This design was run with a modified .lib file in place of the original IHP SG13G2 PDK's. Gate delays, capacitances and power were changed (see the excerpt below), so these are not the results of the original IHP SG13G2. The PDK's .lef, .gds and wire RC files are unchanged.

<file path="src/rtl/encoder_level_if.sv">
// Encoder-to-level bundle: raw encoder channels in, duty level and step strobes out.
// The slave modport is the encoder_level side; the master modport is the encoder/consumer side.
interface encoder_level_if #(
    parameter int WIDTH = 8
);
    logic             enc_a;
    logic             enc_b;
    logic [WIDTH-1:0] level;
    logic             up_pulse;
    logic             down_pulse;

    modport master (
        output enc_a,
        output enc_b,
        input  level,
        input  up_pulse,
        input  down_pulse
    );

    modport slave (
        input  enc_a,
        input  enc_b,
        output level,
        output up_pulse,
        output down_pulse
    );
endinterface

</file>
<file path="src/rtl/encoder_level.sv">
// Quadrature encoder (x1, sync + debounce) to duty level; ENCODER_LEVEL_SATURATE_EN clamps instead of wrapping.
// Latency: level/strobe update DEBOUNCE_CYCLES+2 edges after enc_a is first sampled high; no backpressure.
module encoder_level #(
    parameter int WIDTH           = 8,
    parameter int DEBOUNCE_CYCLES = 4,
    parameter int STEP            = 1,
    parameter int INIT_LEVEL      = 0
) (
    input  logic          clk,
    input  logic          reset,
    encoder_level_if.slave bus
);

    localparam int CW = (DEBOUNCE_CYCLES > 1) ? $clog2(DEBOUNCE_CYCLES + 1) : 1;
    localparam int SW = $clog2(DEBOUNCE_CYCLES + 3);

    localparam logic [CW-1:0]    CNT_LAST    = CW'(DEBOUNCE_CYCLES - 1);
    localparam logic [SW-1:0]    SETTLE_LAST = SW'(DEBOUNCE_CYCLES + 1);
    localparam logic [WIDTH:0]   STEP_W      = (WIDTH + 1)'(STEP);
    localparam logic [WIDTH-1:0] INIT_W      = WIDTH'(INIT_LEVEL);

    // Index 0 is channel A, index 1 is channel B.
    logic [1:0]    raw;
    logic [1:0]    s1;
    logic [1:0]    s2;
    logic [1:0]    stable;
    logic [CW-1:0] cnt [2];

    logic [SW-1:0] settle;
    logic          armed;
    logic          stable_a_d;

    logic [WIDTH-1:0] level_q;
    logic             up_q;
    logic             down_q;

    logic             rise;
    logic [WIDTH:0]   sum;
    logic [WIDTH:0]   diff;
    logic [WIDTH-1:0] inc_level;
    logic [WIDTH-1:0] dec_level;

    assign raw = {bus.enc_b, bus.enc_a};

    // Before arming the stable values follow s2 directly, so an encoder idling
    // high at power-up is already "old news" by the time steps are enabled.
    always_ff @(posedge clk) begin
        if (reset) begin
            s1     <= '0;
            s2     <= '0;
            stable <= '0;
            cnt[0] <= '0;
            cnt[1] <= '0;
        end else begin
            s1 <= raw;
            s2 <= s1;
            for (int i = 0; i < 2; i++) begin
                if (!armed) begin
                    stable[i] <= s2[i];
                    cnt[i]    <= '0;
                end else if (s2[i] == stable[i]) begin
                    cnt[i] <= '0;
                end else if (cnt[i] == CNT_LAST) begin
                    stable[i] <= s2[i];
                    cnt[i]    <= '0;
                end else begin
                    cnt[i] <= cnt[i] + 1'b1;
                end
            end
        end
    end

    always_ff @(posedge clk) begin
        if (reset) begin
            settle <= '0;
            armed  <= 1'b0;
        end else if (!armed) begin
            if (settle == SETTLE_LAST) begin
                armed <= 1'b1;
            end else begin
                settle <= settle + 1'b1;
            end
        end
    end

    always_ff @(posedge clk) begin
        if (reset) begin
            stable_a_d <= 1'b0;
        end else begin
            stable_a_d <= stable[0];
        end
    end

    assign rise = stable[0] & ~stable_a_d & armed;

    always_comb begin
        sum       = {1'b0, level_q} + STEP_W;
        diff      = {1'b0, level_q} - STEP_W;
        inc_level = level_q;
        dec_level = level_q;
`ifdef ENCODER_LEVEL_SATURATE_EN
        inc_level = sum[WIDTH]  ? '1 : sum[WIDTH-1:0];
        dec_level = diff[WIDTH] ? '0 : diff[WIDTH-1:0];
`else
        inc_level = WIDTH'(sum);
        dec_level = WIDTH'(diff);
`endif
    end

    always_ff @(posedge clk) begin
        if (reset) begin
            level_q <= INIT_W;
            up_q    <= 1'b0;
            down_q  <= 1'b0;
        end else begin
            up_q   <= rise & ~stable[1];
            down_q <= rise &  stable[1];
            if (rise) begin
                level_q <= stable[1] ? dec_level : inc_level;
            end
        end
    end

    assign bus.level      = level_q;
    assign bus.up_pulse   = up_q;
    assign bus.down_pulse = down_q;

endmodule
</file>
<file path="src/flat_wrapper.sv">
// flat-port wrapper written by rule: the top's interface ports become plain ports
module encoder_level_flat 
#(
    parameter int WIDTH           = 8,
    parameter int DEBOUNCE_CYCLES = 4,
    parameter int STEP            = 1,
    parameter int INIT_LEVEL      = 0
)
  (clk, reset, bus_enc_a, bus_enc_b, bus_level, bus_up_pulse, bus_down_pulse);
  encoder_level_if #(.WIDTH(WIDTH)) bus_i ();
  input  logic clk;
  input  logic reset;
  input wire logic [$bits(bus_i.enc_a)-1:0] bus_enc_a;
  input wire logic [$bits(bus_i.enc_b)-1:0] bus_enc_b;
  output wire logic [$bits(bus_i.level)-1:0] bus_level;
  output wire logic [$bits(bus_i.up_pulse)-1:0] bus_up_pulse;
  output wire logic [$bits(bus_i.down_pulse)-1:0] bus_down_pulse;
  assign bus_i.enc_a = bus_enc_a;
  assign bus_i.enc_b = bus_enc_b;
  assign bus_level = bus_i.level;
  assign bus_up_pulse = bus_i.up_pulse;
  assign bus_down_pulse = bus_i.down_pulse;
  encoder_level #(.WIDTH(WIDTH), .DEBOUNCE_CYCLES(DEBOUNCE_CYCLES), .STEP(STEP), .INIT_LEVEL(INIT_LEVEL)) u_core (.clk(clk), .reset(reset), .bus(bus_i));
endmodule
</file>
<file path="config.mk">
export PLATFORM = ihp-sg13g2
export DESIGN_NAME = encoder_level_flat
export DESIGN_NICKNAME = d
export VERILOG_FILES = /design/src/rtl/encoder_level_if.sv /design/src/rtl/encoder_level.sv /design/src/flat_wrapper.sv
export SDC_FILE = /design/constraint.sdc
export NUM_CORES = 1
export LEC_CHECK = 0
export ABC_CLOCK_PERIOD_IN_PS = 2910
export BUFFER_PORTS_ARGS = -buffer_cell sg13g2_buf_2
export CAP_MARGIN = 30
export CORE_MARGIN = 20
export CORE_UTILIZATION = 45
export DETAILED_ROUTE_END_ITERATION = 6
export GPL_ROUTABILITY_DRIVEN = 0
export GPL_TIMING_DRIVEN = 0
export LIB_FILES = /design/modified/sg13g2_stdcell_typ_1p20V_25C.lib
export MAX_ROUTING_LAYER = Metal4
export PLACE_DENSITY = 0.76
export SYNTH_ARGS = -nofsm -noshare
export SYNTH_HDL_FRONTEND = slang
export SYNTH_SLANG_ARGS = --single-unit
</file>
<file path="constraint.sdc">
create_clock -name clk -period 2.91 [get_ports clk]
set_clock_uncertainty 0.2 [all_clocks]
set_input_delay 0.291 -clock clk [delete_from_list [all_inputs] [get_ports clk]]
set_output_delay 0.291 -clock clk [all_outputs]
set_load 0.02 [all_outputs]
</file>
<file path="ihp-sg13g2_excerpts/config.mk">
# Excerpt of ihp-sg13g2/config.mk
# The design's config.mk overrides what is set with ?=.
export DONT_USE_CELLS += \
sg13g2_lgcp_1 \
sg13g2_sighold \
sg13g2_slgcp_1 \
sg13g2_dfrbp_2
export CORE_MARGIN ?= 17.5
export PLACE_DENSITY ?= 0.65
export MIN_ROUTING_LAYER    ?= Metal2
export MAX_ROUTING_LAYER    ?= Metal5
</file>
<file path="ihp-sg13g2_excerpts/tech.lef">
# Excerpt of ihp-sg13g2/lef/sg13g2_tech.lef
LAYER Metal1
  TYPE ROUTING ;
  DIRECTION HORIZONTAL ;
  PITCH 0.42 ;
  WIDTH 0.16 ;
END Metal1
LAYER Metal2
  TYPE ROUTING ;
  DIRECTION VERTICAL ;
  PITCH 0.48 ;
  WIDTH 0.20 ;
END Metal2
LAYER Metal3
  TYPE ROUTING ;
  DIRECTION HORIZONTAL ;
  PITCH 0.42 ;
  WIDTH 0.20 ;
END Metal3
LAYER Metal4
  TYPE ROUTING ;
  DIRECTION VERTICAL ;
  PITCH 0.48 ;
  WIDTH 0.20 ;
END Metal4
LAYER Metal5
  TYPE ROUTING ;
  DIRECTION HORIZONTAL ;
  PITCH 0.42 ;
  WIDTH 0.20 ;
END Metal5
# Excerpt of ihp-sg13g2/lef/sg13g2_stdcell.lef
SITE CoreSite
  CLASS CORE ;
  SIZE 0.48 BY 3.78 ;
END CoreSite
</file>
<file path="ihp-sg13g2_excerpts/setRC.tcl">
# Excerpt of ihp-sg13g2/setRC.tcl
# Resistance in kohm and capacitance in pF, per um of wire. Final timing uses extracted values instead.
set_layer_rc -layer Metal2 -resistance 2.53519E-03 -capacitance 1.69121E-04
set_layer_rc -layer Metal3 -resistance 1.54329E-03 -capacitance 1.82832E-04
set_layer_rc -layer Metal4 -resistance 6.31424E-04 -capacitance 1.66454E-04
set_layer_rc -layer Metal5 -resistance 6.84051E-04 -capacitance 8.57431E-05
set_wire_rc -signal -resistance 2.07259E-03 -capacitance 1.73072E-04
set_wire_rc -clock -resistance 2.48603E-03 -capacitance 1.44812E-04
</file>
<file path="ihp-sg13g2_excerpts/modified/cells.lib">
/* Modified .lib (not the original IHP SG13G2 values) */
/* Excerpt of the modified library that the flow read. It holds, for a selection of cell families,
   the type with the most total area after synthesis of the first run. Some cells of the worst setup
   path after layout of the first run are included. Delay tables are given for some arcs of that
   path, cut to the rows and columns near its slews and loads. The other tables are samples, cut to
   their first index points. Other cells, attributes and tables are omitted. */
/* /design/modified/sg13g2_stdcell_typ_1p20V_25C.lib (modified) */
library (sg13g2_stdcell_typ_1p20V_25C) {
  delay_model : table_lookup;
  capacitive_load_unit (1,pf);
  leakage_power_unit : "1pW";
  time_unit : "1ns";
  voltage_unit : "1V";
  nom_voltage : 1.2;
  power_lut_template (POWER_7x7ds1) {
    variable_1 : input_transition_time;
    variable_2 : total_output_net_capacitance;
  }
  lu_table_template (TIMING_DELAY_7x7ds1) {
    variable_1 : input_net_transition;
    variable_2 : total_output_net_capacitance;
  }
  power_lut_template (passive_POWER_7x1ds1) {
    variable_1 : input_transition_time;
  }
  cell (sg13g2_a21oi_1) {
    area : 9.072;
    cell_leakage_power : 68.6862;
    pin (Y) {
      direction : "output";
      function : "!((A1*A2)+B1)";
      timing () {
        related_pin : "A1";
        timing_sense : negative_unate;
        timing_type : combinational;
        cell_fall (TIMING_DELAY_7x7ds1) {
          index_1 ("0.0966, 0.174");
          index_2 ("0.001, 0.0234");
          values ( \
            "0.0803001, 0.206256", \
            "0.101634, 0.249486" \
          );
        }
      }
    }
    pin (A1) {
      direction : "input";
      capacitance : 0.00316462;
    }
    pin (A2) {
      direction : "input";
      capacitance : 0.00320196;
    }
    pin (B1) {
      direction : "input";
      capacitance : 0.0030222;
    }
  }
  cell (sg13g2_and2_1) {
    area : 9.072;
    cell_leakage_power : 116.969;
    pin (X) {
      direction : "output";
      function : "(A*B)";
      timing () {
        related_pin : "A";
        timing_sense : positive_unate;
        timing_type : combinational;
        cell_rise (TIMING_DELAY_7x7ds1) {
          index_1 ("0.0186, 0.0966");
          index_2 ("0.001, 0.0234");
          values ( \
            "0.0457453, 0.0932066", \
            "0.0679562, 0.116089" \
          );
        }
      }
    }
    pin (A) {
      direction : "input";
      capacitance : 0.0030765;
    }
    pin (B) {
      direction : "input";
      capacitance : 0.00306871;
    }
  }
  cell (sg13g2_buf_1) {
    area : 7.2576;
    cell_leakage_power : 79.4282;
    pin (X) {
      direction : "output";
      function : "A";
    }
    pin (A) {
      direction : "input";
      capacitance : 0.00314611;
    }
  }
  cell (sg13g2_buf_2) {
    area : 9.072;
    pin (X) {
      direction : "output";
      function : "A";
      timing () {
        related_pin : "A";
        timing_sense : positive_unate;
        timing_type : combinational;
        cell_fall (TIMING_DELAY_7x7ds1) {
          index_1 ("0.0966, 0.174");
          index_2 ("0.001, 0.0468, 0.078");
          values ( \
            "0.0593705, 0.0976909, 0.119177", \
            "0.073921, 0.113403, 0.134983" \
          );
        }
      }
    }
    pin (A) {
      direction : "input";
      capacitance : 0.00364077;
    }
  }
  cell (sg13g2_dfrbpq_1) {
    area : 48.9888;
    cell_leakage_power : 326.73;
    pin (Q) {
      direction : "output";
      function : "IQ";
      timing () {
        related_pin : "CLK";
        timing_sense : non_unate;
        timing_type : rising_edge;
        cell_rise (TIMING_DELAY_7x7ds1) {
          index_1 ("0.0186, 0.0966");
          index_2 ("0.0234, 0.039, 0.0648");
          values ( \
            "0.225987, 0.270169, 0.343477", \
            "0.264896, 0.309197, 0.382139" \
          );
        }
      }
    }
    pin (CLK) {
      direction : "input";
      capacitance : 0.00324053;
      internal_power () {
        rise_power (passive_POWER_7x1ds1) {
          index_1 ("0.0186, 0.0966");
          values ( \
            "0.0102735, 0.00991427" \
          );
        }
      }
    }
    pin (D) {
      direction : "input";
      capacitance : 0.00166096;
    }
    pin (RESET_B) {
      direction : "input";
      capacitance : 0.00595139;
    }
    ff (IQ,IQN) {
      clear : "RESET_B'";
      clocked_on : "CLK";
      next_state : "D";
    }
  }
  cell (sg13g2_inv_1) {
    area : 5.4432;
    cell_leakage_power : 42.8422;
    pin (Y) {
      direction : "output";
      function : "!(A)";
      timing () {
        related_pin : "A";
        timing_sense : negative_unate;
        timing_type : combinational;
        cell_rise (TIMING_DELAY_7x7ds1) {
          index_1 ("0.0186, 0.0966");
          index_2 ("0.001, 0.0234");
          values ( \
            "0.0197421, 0.081501", \
            "0.0382401, 0.122284" \
          );
        }
      }
    }
    pin (A) {
      direction : "input";
      capacitance : 0.0029248;
    }
  }
  cell (sg13g2_mux2_1) {
    area : 18.144;
    cell_leakage_power : 118.243;
    pin (X) {
      direction : "output";
      function : "(!S*A0)+(S*A1)";
      timing () {
        related_pin : "A0";
        timing_sense : positive_unate;
        timing_type : combinational;
        cell_rise (TIMING_DELAY_7x7ds1) {
          index_1 ("0.0186, 0.0966");
          index_2 ("0.001, 0.0234");
          values ( \
            "0.0653205, 0.123709", \
            "0.0946831, 0.153347" \
          );
        }
      }
      internal_power () {
        related_pin : "S";
        rise_power (POWER_7x7ds1) {
          index_1 ("0.0186, 0.0966, 0.174");
          index_2 ("0.001, 0.0234, 0.039");
          values ( \
            "0.00889523, 0.00926822, 0.00929517", \
            "0.00880572, 0.0091598, 0.00921703", \
            "0.00877515, 0.00905984, 0.0091202" \
          );
        }
      }
    }
    pin (A0) {
      direction : "input";
      capacitance : 0.00294738;
    }
    pin (A1) {
      direction : "input";
      capacitance : 0.00305769;
    }
    pin (S) {
      direction : "input";
      capacitance : 0.00535333;
    }
  }
  cell (sg13g2_nand2b_1) {
    area : 9.072;
    cell_leakage_power : 118.329;
    pin (Y) {
      direction : "output";
      function : "!(!A_N*B)";
    }
    pin (A_N) {
      direction : "input";
      capacitance : 0.00224218;
    }
    pin (B) {
      direction : "input";
      capacitance : 0.00302537;
    }
  }
  cell (sg13g2_nand3b_1) {
    area : 12.7008;
    pin (Y) {
      direction : "output";
      function : "!(!A_N*B*C)";
      timing () {
        related_pin : "B";
        timing_sense : negative_unate;
        timing_type : combinational;
        cell_fall (TIMING_DELAY_7x7ds1) {
          index_1 ("0.0966, 0.174");
          index_2 ("0.001, 0.0234");
          values ( \
            "0.0875101, 0.244014", \
            "0.105857, 0.277603" \
          );
        }
      }
    }
    pin (A_N) {
      direction : "input";
      capacitance : 0.00222256;
    }
    pin (B) {
      direction : "input";
      capacitance : 0.00297309;
    }
    pin (C) {
      direction : "input";
      capacitance : 0.00298984;
    }
  }
  cell (sg13g2_nor2_1) {
    area : 7.2576;
    cell_leakage_power : 44.7787;
    pin (Y) {
      direction : "output";
      function : "!(A+B)";
      timing () {
        related_pin : "A";
        timing_sense : negative_unate;
        timing_type : combinational;
        cell_rise (TIMING_DELAY_7x7ds1) {
          index_1 ("0.0186, 0.0966, 0.174");
          index_2 ("0.001, 0.0234");
          values ( \
            "0.0352362, 0.14525", \
            "0.0551129, 0.171394", \
            "0.0659131, 0.194205" \
          );
        }
      }
      internal_power () {
        related_pin : "B";
        rise_power (POWER_7x7ds1) {
          index_1 ("0.0186, 0.0966, 0.174");
          index_2 ("0.001, 0.0234");
          values ( \
            "0.0021685, 0.0025741", \
            "0.00208752, 0.0023282", \
            "0.00223711, 0.00230673" \
          );
        }
      }
    }
    pin (A) {
      direction : "input";
      capacitance : 0.00428736;
    }
    pin (B) {
      direction : "input";
      capacitance : 0.00411587;
    }
  }
  cell (sg13g2_o21ai_1) {
    area : 9.072;
    cell_leakage_power : 84.8488;
    pin (Y) {
      direction : "output";
      function : "!((A1+A2)*B1)";
      timing () {
        related_pin : "A1";
        timing_sense : negative_unate;
        timing_type : combinational;
        cell_rise (TIMING_DELAY_7x7ds1) {
          index_1 ("0.0186, 0.0966");
          index_2 ("0.001, 0.0234, 0.039");
          values ( \
            "0.0775361, 0.259407, 0.383941", \
            "0.110604, 0.296997, 0.42186" \
          );
        }
      }
    }
    pin (A1) {
      direction : "input";
      capacitance : 0.00441673;
    }
    pin (A2) {
      direction : "input";
      capacitance : 0.00437619;
    }
    pin (B1) {
      direction : "input";
      capacitance : 0.00420462;
    }
  }
  cell (sg13g2_or3_1) {
    area : 12.7008;
    cell_leakage_power : 58.523;
    pin (X) {
      direction : "output";
      function : "(A+B+C)";
      timing () {
        related_pin : "A";
        timing_sense : positive_unate;
        timing_type : combinational;
        cell_rise (TIMING_DELAY_7x7ds1) {
          index_1 ("0.0186, 0.0966, 0.174");
          index_2 ("0.001, 0.0234");
          values ( \
            "0.0393794, 0.0806402", \
            "0.0643196, 0.105821", \
            "0.0812758, 0.123443" \
          );
        }
      }
    }
    pin (A) {
      direction : "input";
      capacitance : 0.0033725;
    }
    pin (B) {
      direction : "input";
      capacitance : 0.00328592;
    }
    pin (C) {
      direction : "input";
      capacitance : 0.003124;
    }
  }
  cell (sg13g2_tiehi) {
    area : 7.2576;
    cell_leakage_power : 37.1623;
    pin (L_HI) {
      direction : "output";
      function : "1";
    }
  }
  cell (sg13g2_xnor2_1) {
    area : 14.5152;
    cell_leakage_power : 138.285;
    pin (Y) {
      direction : "output";
      function : "!(A^B)";
      timing () {
        related_pin : "A";
        timing_sense : non_unate;
        timing_type : combinational;
        cell_rise (TIMING_DELAY_7x7ds1) {
          index_1 ("0.0186, 0.0966, 0.174");
          index_2 ("0.001, 0.0234");
          values ( \
            "0.0538521, 0.184551", \
            "0.0811184, 0.216397", \
            "0.0980567, 0.243903" \
          );
        }
      }
    }
    pin (A) {
      direction : "input";
      capacitance : 0.00680237;
    }
    pin (B) {
      direction : "input";
      capacitance : 0.00615686;
    }
  }
}
</file>
(results with the modified .lib)
## The excerpt's cells in the synthesized netlist of the first run

Cells by type:

| cell | count | total area (um^2) |
|---|---|---|
| dfrbpq_1 | 27 | 1322.7 |
| nor2_1 | 15 | 108.9 |
| mux2_1 | 5 | 90.7 |
| xnor2_1 | 6 | 87.1 |
| a21oi_1 | 8 | 72.6 |
| o21ai_1 | 6 | 54.4 |
| nand2b_1 | 4 | 36.3 |
| inv_1 | 5 | 27.2 |
| nand3b_1 | 2 | 25.4 |
| or3_1 | 2 | 25.4 |
| buf_1 | 3 | 21.8 |
| and2_1 | 2 | 18.1 |
| buf_2 | 1 | 9.1 |
| tiehi | 1 | 7.3 |
| other types (14) | 40 | 406.4 |
| total | 127 | 2313.3 |

## Worst setup path after layout of the first run, arc by arc

Loads are pin plus wire capacitance. Wire resistance can move a delay away from a plain table lookup.

- Kind: flip-flop to flip-flop
- Launch clock arrival: 0.1197 ns

Arcs:

| cell | timing arc | edges | wire delay to the input (ns) | input transition (ns) | fanout | load capacitance (pF) | cell delay (ns) | arrival at the output (ns) |
|---|---|---|---|---|---|---|---|---|
| dfrbpq_1 | CLK to Q | rise to rise | 0.0000 | 0.0320 | 7 | 0.0349 | 0.2650 | 0.3847 |
| nand3b_1 | B to Y | rise to fall | 0.0004 | 0.1497 | 3 | 0.0153 | 0.2066 | 0.5917 |
| buf_2 | A to X | fall to fall | 0.0002 | 0.1707 | 3 | 0.0116 | 0.0824 | 0.6744 |
| buf_1 | A to X | fall to fall | 0.0001 | 0.0216 | 8 | 0.0420 | 0.0915 | 0.7660 |
| o21ai_1 | A1 to Y | fall to rise | 0.0004 | 0.0823 | 1 | 0.0046 | 0.1340 | 0.9004 |
| a21oi_1 | A1 to Y | rise to fall | 0.0000 | 0.1034 | 1 | 0.0036 | 0.0973 | 0.9978 |

- Data arrival time: 0.9978 ns
- Data required time: 2.7004 ns
- Path slack: 1.7027 ns

(results with the modified .lib)
==> results of run 1 <==
==> final cells by class <==
class	count	area (µm²)
Multi-Input combinational cell	90	925
Buffer	4	30.8
Sequential cell	27	1320
Tie cell	27	196
Fill cell	276	2140
Inverter	5	27.2
Timing Repair Buffer	17	147
Clock buffer	6	81.6
==> registers in the layout (all words and copies together), names as in the netlist <==
signal,count
u_core.armed,1
u_core.bus.down_pulse,1
u_core.bus.level,8
u_core.bus.up_pulse,1
u_core.cnt,6
u_core.s1,2
u_core.s2,2
u_core.settle,3
u_core.stable,2
u_core.stable_a_d,1
==> per-layer routing <==
layer | vias to the layer above | GRT usage | routed length [µm]
Metal4 | 0 | 0 | 5
Metal1 | 528 | - | -
Metal5 | - | - | 0
Metal3 | 2 | 0.0649 | 1390
Metal2 | 391 | 0.109 | 1940
==> placed cells by master, fill, tap and decap left out <==
cell	n
dfrbpq_1	27
tiehi	27
nor2_1	15
buf_2	15
a21oi_1	8
buf_1	7
nor2b_1	7
nor3_1	6
o21ai_1	6
xnor2_1	6
nor4_1	6
inv_1	5
mux2_1	5
buf_4	5
nand2b_1	4
nand2_1	4
nand3b_1	2
nor2b_2	2
and2_1	2
a22oi_1	2
or3_1	2
nand3_1	2
xor2_1	2
nand2_2	2
or2_1	2
nand4_1	2
nor2_2	1
and3_1	1
and4_1	1
==> critical path, delay by kind of cell (launching register included) <==
kind	cells	cell delay [ns]
buffers and inverters	2	0.17
flip-flops	1	0.26
AND/OR/NAND/NOR	1	0.21
AO/OA/AOI/OAI	2	0.23
==> power by group through the flow <==
stage	registers, mW	clock network [mW]	logic [mW]
after floorplan	0.484	0	0.0202
after global placement	0.484	0	0.0245
after detailed placement	0.485	0	0.0258
after CTS	0.480	0.152	0.0259
after global routing	0.481	0.162	0.0301
final	0.481	0.143	0.0263
==> cell families after synthesis <==
family | count (synthesis) | synth area share
other cells | 1 | 0.00314
simple gates | 61 | 0.246
xor+xnor | 8 | 0.0502
buf+inv | 9 | 0.0251
mux | 5 | 0.0392
flops | 27 | 0.572
compound gates | 16 | 0.0643
==> path summary, 6_finish.rpt <==
kind                                   start                   to  slack [ns]
worst max-delay path            u_core.armed  u_core.bus.level[3]        1.70
worst min-delay path            u_core.s1[0]         u_core.s2[0]        0.06
worst max register to register  u_core.armed  u_core.bus.level[3]        1.70
worst min register to register  u_core.s1[0]         u_core.s2[0]        0.06
==> impl_metrics.env, run 1 <==
export IMPL_status="complete, no violations"
export IMPL_path_cells="nand3b_1, buf_2, buf_1, o21ai_1, a21oi_1"
export IMPL_synth_warnings=1
export IMPL_core_area_mm2=0.00487
export IMPL_pre_cts_slack_ns=1.71
export IMPL_worst_slack_ns=1.70
export IMPL_reg2reg_depth=5
export IMPL_wirelength_um=3330
export IMPL_power_density_mw_per_mm2=238
export IMPL_worst_pin_slew_ns=0.259
export IMPL_vias=921
export IMPL_drive_gt1_frac=0.142
export IMPL_timing_fmax_ghz=0.828
export IMPL_stdcell_count=176
export IMPL_cts_buffers_inserted=5
export IMPL_dr_pass1_iters=4
export IMPL_comb_power_share=0.040
export IMPL_grt_max_degree=9
export IMPL_placed_cells=170
export IMPL_synth_ff_latch_count=27
export IMPL_drv_fanout=0
export IMPL_synthCells=127
export IMPL_cts_tree="built"
export IMPL_cpMaxStageDelayCell="dfrbpq_1"
export IMPL_finalSetupTns_ns=0
export IMPL_maxSlewHeadroom=0.897
export IMPL_nNetsFinal=181
export IMPL_grt_pass1_vias=988
export IMPL_drc=0
export IMPL_critPathMaxStageDelay_ns=0.26
export IMPL_routedWlPerCell_um=18.9
export IMPL_nWellTaps=0
export IMPL_hold_class="flip-flop to flip-flop"
export IMPL_start_util=0.475
export IMPL_synthFlopType="dfrbpq_1"
export IMPL_p_seq_frac=0.739
export IMPL_mappedNetlistArea_mm2=0.00231
export IMPL_synth_top_area_cell="dfrbpq_1"
export IMPL_startpoint_type="flip-flop"
export IMPL_dieArea_mm2=0.0125
export IMPL_dieHeight_um=112
export IMPL_ios=14
export IMPL_htreeDepth=2
export IMPL_power_switching_mw=0.108
export IMPL_synth_top_area_share=0.572
export IMPL_post_drt_via_cell_ratio=5.23
export IMPL_worstSetupPathType="flip-flop to flip-flop"
export IMPL_cts_max_path_buffers=2
export IMPL_power_mw=0.650
export IMPL_p_leak_nw=91.2
export IMPL_detail_route_antenna_nets=0
export IMPL_end_kind="flip-flop"
export IMPL_clkTransAtPathRegs_ns=0.03
export IMPL_whs_ns=0.0561
export IMPL_area_growth_pct=18.0
export IMPL_yosys_top_cells_count="dfrbpq_1 (27), nor2_1 (15), a21oi_1 (8), nor2b_1 (7)"
export IMPL_antenna_cells=0
export IMPL_hold_viol=0
export IMPL_postCtsHoldBufs=0
export IMPL_cp_required_ns=2.70
export IMPL_clk_latency_ns=0.12
export IMPL_swShare=0.167
export IMPL_maxCapViolCount=0
export IMPL_whs_path_depth=1
export IMPL_final_util=0.561
export IMPL_numPortBuffers=13
export IMPL_syn_avg_cell_area_um2=18.2
export IMPL_grt_use_total=0.0586
export IMPL_final_area_mm2=0.00273
export IMPL_grt_ovfl_total=0
export IMPL_postCtsSetupBuffers=0
export IMPL_finalCritPeriodShare=0.415
export IMPL_rsz0062_at_grt="false"
export IMPL_crit_arrival_ns=1.00
export IMPL_ys_seq_area_frac=0.572
export IMPL_place_area_mm2=0.00265
export IMPL_die_x_um=112
export IMPL_cts_resized=0
export IMPL_pwr_share_clk=0.221
export IMPL_final_min_clock_period_ns=1.21
export IMPL_grt_pass1_wl_um=5720
export IMPL_hpwl_um=2590
export IMPL_yosysUniqueCellTypes=28
export IMPL_internal_power_mw=0.542
export IMPL_power_ir_vdd_worst_mv=1.45
export IMPL_crit_fanout=8
export IMPL_yosysMostFrequentCell="dfrbpq_1"
export IMPL_antenna_found_initial=0
export IMPL_drt_iter0_drc=46
export IMPL_synthTopCellsByArea="dfrbpq_1 (57%), nor2_1 (4.7%), mux2_1 (3.9%)"
export IMPL_clock_sinks=27
export IMPL_setup_violations=0
export IMPL_rows=18
export IMPL_cts_root_buffer="buf_4"
export IMPL_slew_viol_final=0
(Power assumes the default switching activity.)
==> run 2, diff against run 1 <==
--- a/config.mk
+++ b/config.mk
@@ -5,7 +5,8 @@
 export SDC_FILE = /design/constraint.sdc
 export NUM_CORES = 1
 export LEC_CHECK = 0
-export ABC_CLOCK_PERIOD_IN_PS = 2910
+export ABC_AREA = 1
+export ABC_CLOCK_PERIOD_IN_PS = 1100
 export BUFFER_PORTS_ARGS = -buffer_cell sg13g2_buf_2
 export CAP_MARGIN = 30
 export CORE_MARGIN = 20
@@ -15,7 +16,7 @@
 export GPL_TIMING_DRIVEN = 0
 export LIB_FILES = /design/modified/sg13g2_stdcell_typ_1p20V_25C.lib
 export MAX_ROUTING_LAYER = Metal4
-export PLACE_DENSITY = 0.76
+export PLACE_DENSITY = 0.79
 export SYNTH_ARGS = -nofsm -noshare
 export SYNTH_HDL_FRONTEND = slang
 export SYNTH_SLANG_ARGS = --single-unit
==> constraint.sdc (replaced) <==
create_clock -name clk -period 1.1 [get_ports clk]
set_clock_uncertainty 0.2 [all_clocks]
set_input_delay 0.11 -clock clk [delete_from_list [all_inputs] [get_ports clk]]
set_output_delay 0.11 -clock clk [all_outputs]
set_load 0.02 [all_outputs]
(results with the modified .lib)
==> run 2 against run 1 <==
Compared with the run above: the flow now finishes with violations (negative setup slack); power rose to 2.7 times the previous value; via count rose by 25%; sequential power rose to 2.6 times the previous value; register-to-register slack got worse by 1.8 ns; die area rose by 4.3%; critical path depth rose by 4; utilization rose by 8.2 points; setup slack got worse by 1.8 ns; global-route usage rose by 0.098 points; critical endpoint is now u_core.bus.level[6]; maximum frequency fell by 2.3%.
==> impl_metrics.env, run 2 <==
export IMPL_htreeDepth=2
export IMPL_worstSetupPathType="flip-flop to flip-flop"
export IMPL_grt_use_metal3=0.0596
export IMPL_hold_viol=0
export IMPL_critPathBufInv=1
export IMPL_globalRoutemetal4Util=0
export IMPL_synthTopCellsByArea="dfrbpq_1 (54%), nor2_1 (7.4%), xnor2_1 (5.3%)"
export IMPL_violations="negative setup slack"
export IMPL_drt_iter0_drc=63
export IMPL_final_area_mm2=0.00322
export IMPL_status="finished, violations left"
export IMPL_p_seq_frac=0.724
export IMPL_hold_class="flip-flop to flip-flop"
export IMPL_synth_ff_latch_count=27
export IMPL_stdcell_count=236
export IMPL_ys_seq_area_frac=0.536
export IMPL_post_drt_via_cell_ratio=4.88
export IMPL_startpoint_type="flip-flop"
export IMPL_rsz0062_at_grt="true"
export IMPL_yosysUniqueCellTypes=26
export IMPL_clk_latency_ns=0.12
export IMPL_synth_top_area_cell="dfrbpq_1"
export IMPL_power_density_mw_per_mm2=546
export IMPL_cts_max_path_buffers=2
export IMPL_start_util=0.494
export IMPL_final_min_clock_period_ns=1.24
export IMPL_core_area_mm2=0.00500
export IMPL_area_growth_pct=30.3
export IMPL_maxCapViolCount=0
export IMPL_crit_fanout=6
export IMPL_hpwl_um=2750
export IMPL_detail_route_antenna_nets=0
export IMPL_end_kind="flip-flop"
export IMPL_drive_gt1_frac=0.258
export IMPL_grt_pass1_vias=1047
export IMPL_cp_required_ns=0.89
export IMPL_power_ir_vdd_worst_mv=3.59
export IMPL_antenna_found_initial=0
export IMPL_r2r_start="u_core.stable[1]"
export IMPL_maxSlewHeadroom=0.931
export IMPL_nWellTaps=0
export IMPL_mappedNetlistArea_mm2=0.00247
export IMPL_wirelength_um=4160
export IMPL_ios=14
export IMPL_grt_max_degree=9
export IMPL_setup_violations=4
export IMPL_wl_metal4_um=254
export IMPL_cts_buffers_inserted=5
export IMPL_crit_arrival_ns=1.03
export IMPL_cpMaxStageDelayCell="dfrbpq_2"
export IMPL_worst_slack_ns=-0.135
export IMPL_timing_fmax_ghz=0.809
export IMPL_p_leak_nw=83.7
export IMPL_final_common_cell="buf_1"
export IMPL_cts_tree="built"
export IMPL_yosys_top_cells_count="dfrbpq_1 (27), nor2_1 (25), inv_1 (23), nor3_1 (10)"
export IMPL_rows=18
export IMPL_antenna_cells=0
export IMPL_synth_warnings=1
export IMPL_grt_ovfl_total=0
export IMPL_grt_use_metal2=0.119
export IMPL_nNetsFinal=239
export IMPL_comb_power_share=0.055
export IMPL_cts_root_buffer="buf_4"
export IMPL_grt_pass1_wl_um=5950
export IMPL_swShare=0.172
export IMPL_slew_viol_final=0
export IMPL_die_x_um=114
export IMPL_dieHeight_um=114
export IMPL_crit_family="simple AND/OR/NAND/NOR gates"
export IMPL_crit_start="u_core.stable[1]"
export IMPL_synth_top_area_share=0.536
export IMPL_grt_use_total=0.0596
export IMPL_drc=0
export IMPL_place_area_mm2=0.00281
export IMPL_placed_cells=199
export IMPL_power_switching_mw=0.302
export IMPL_wl_metal3_um=1510
export IMPL_ff2ff_setup_slack_ns=-0.14
export IMPL_vias=1152
export IMPL_mostFrequentLayoutCells="buf_1 (28), tiehi (27), nor2_1 (20), dfrbpq_1 (20)"
export IMPL_synthCells=156
export IMPL_critPathMaxStageDelay_ns=0.22
export IMPL_finalCritPeriodShare=1.12
export IMPL_routedWlPerCell_um=17.6
export IMPL_path_cells="or2_1, a21oi_2, nor2b_2, buf_1, a21oi_2, nor3_2, nor3_2, nand2_1, a21oi_2"
export IMPL_yosysMostFrequentCell="dfrbpq_1"
export IMPL_wl_metal2_um=2390
export IMPL_internal_power_mw=1.45
export IMPL_crit_top_cell="a21oi_2"
export IMPL_dr_pass1_iters=4
export IMPL_synthFlopType="dfrbpq_1"
export IMPL_clock_sinks=27
export IMPL_clkTransAtPathRegs_ns=0.03
export IMPL_hold_start="u_core.s1[1]"
export IMPL_syn_avg_cell_area_um2=15.8
export IMPL_largest_register_ffs=8
export IMPL_grt_busiest_layer="Metal2"
export IMPL_worst_pin_slew_ns=0.173
export IMPL_pwr_share_clk=0.220
export IMPL_drv_fanout=0
export IMPL_numPortBuffers=13
export IMPL_power_mw=1.76
export IMPL_dieArea_mm2=0.0130
==> run 2: cells by family after synthesis <==
logic type	synth area share
compound gates	0.0765
flops	0.536
xor+xnor	0.0588
simple gates	0.260
buf+inv	0.0662
other cells	0.00294
==> run 2: area by class of cell <==
type                            instances  area [µm²]
Sequential cell                        27        1340
Buffer                                  3        23.6
Fill cell                             245        1780
Clock inverter                          2        10.9
Tie cell                               27         196
Clock buffer                            6        81.6
Inverter                               25         156
Timing Repair Buffer                   46         397
Multi-Input combinational cell        100        1010
==> run 2: layer usage <==
metal / vias to the layer above / share of wire
Metal1: 640 / -
Metal4: 0 / 0.061
Metal2: 472 / 0.58
Metal3: 40 / 0.36
Metal5: - / 0
==> run 2: metrics by stage <==
| step | utilization | hold WS [ns] | setup WS [ns] | TNS [ns] |
|---|---|---|---|---|
| floorplan | - | -0.00771 | -0.0491 | -0.0735 |
| global placement | 0.557 | 0.0309 | -0.106 | -0.325 |
| detailed placement | 0.563 | 0.0320 | -0.181 | -0.747 |
| CTS | 0.605 | 0.0564 | -0.139 | -0.392 |
| global route | 0.643 | 0.0706 | -0.212 | -0.696 |
| finish | 0.643 | 0.0554 | -0.135 | -0.374 |
==> run 2: worst paths after layout <==
path | end | cells past startpoint
setup / recovery | u_core.bus.level[6] | 9
hold / removal | u_core.s2[1] | 1
setup reg to reg | u_core.bus.level[6] | 9
hold reg to reg | u_core.s2[1] | 1
==> run 2: repair_timing <==
| action | 4_1_cts | 5_1_grt |
|---|---|---|
| hold buffers | 3 | 0 |
| pin swaps | 4 | 8 |
| setup endpoints to repair | 9 | 9 |
| endpoints found under the hold margin | 7 | 0 |
| setup buffers | 7 | 20 |
| gates resized for setup | 4 | 19 |
==> run 2: power by group through the flow <==
stage	combinational (mW)	sequential, mW	clock (mW)
floorplan	0.0616	1.28	0
global placement	0.0741	1.28	0
detailed placement	0.0786	1.28	0
CTS	0.0878	1.27	0.404
global route	0.107	1.27	0.439
finish	0.0970	1.27	0.387
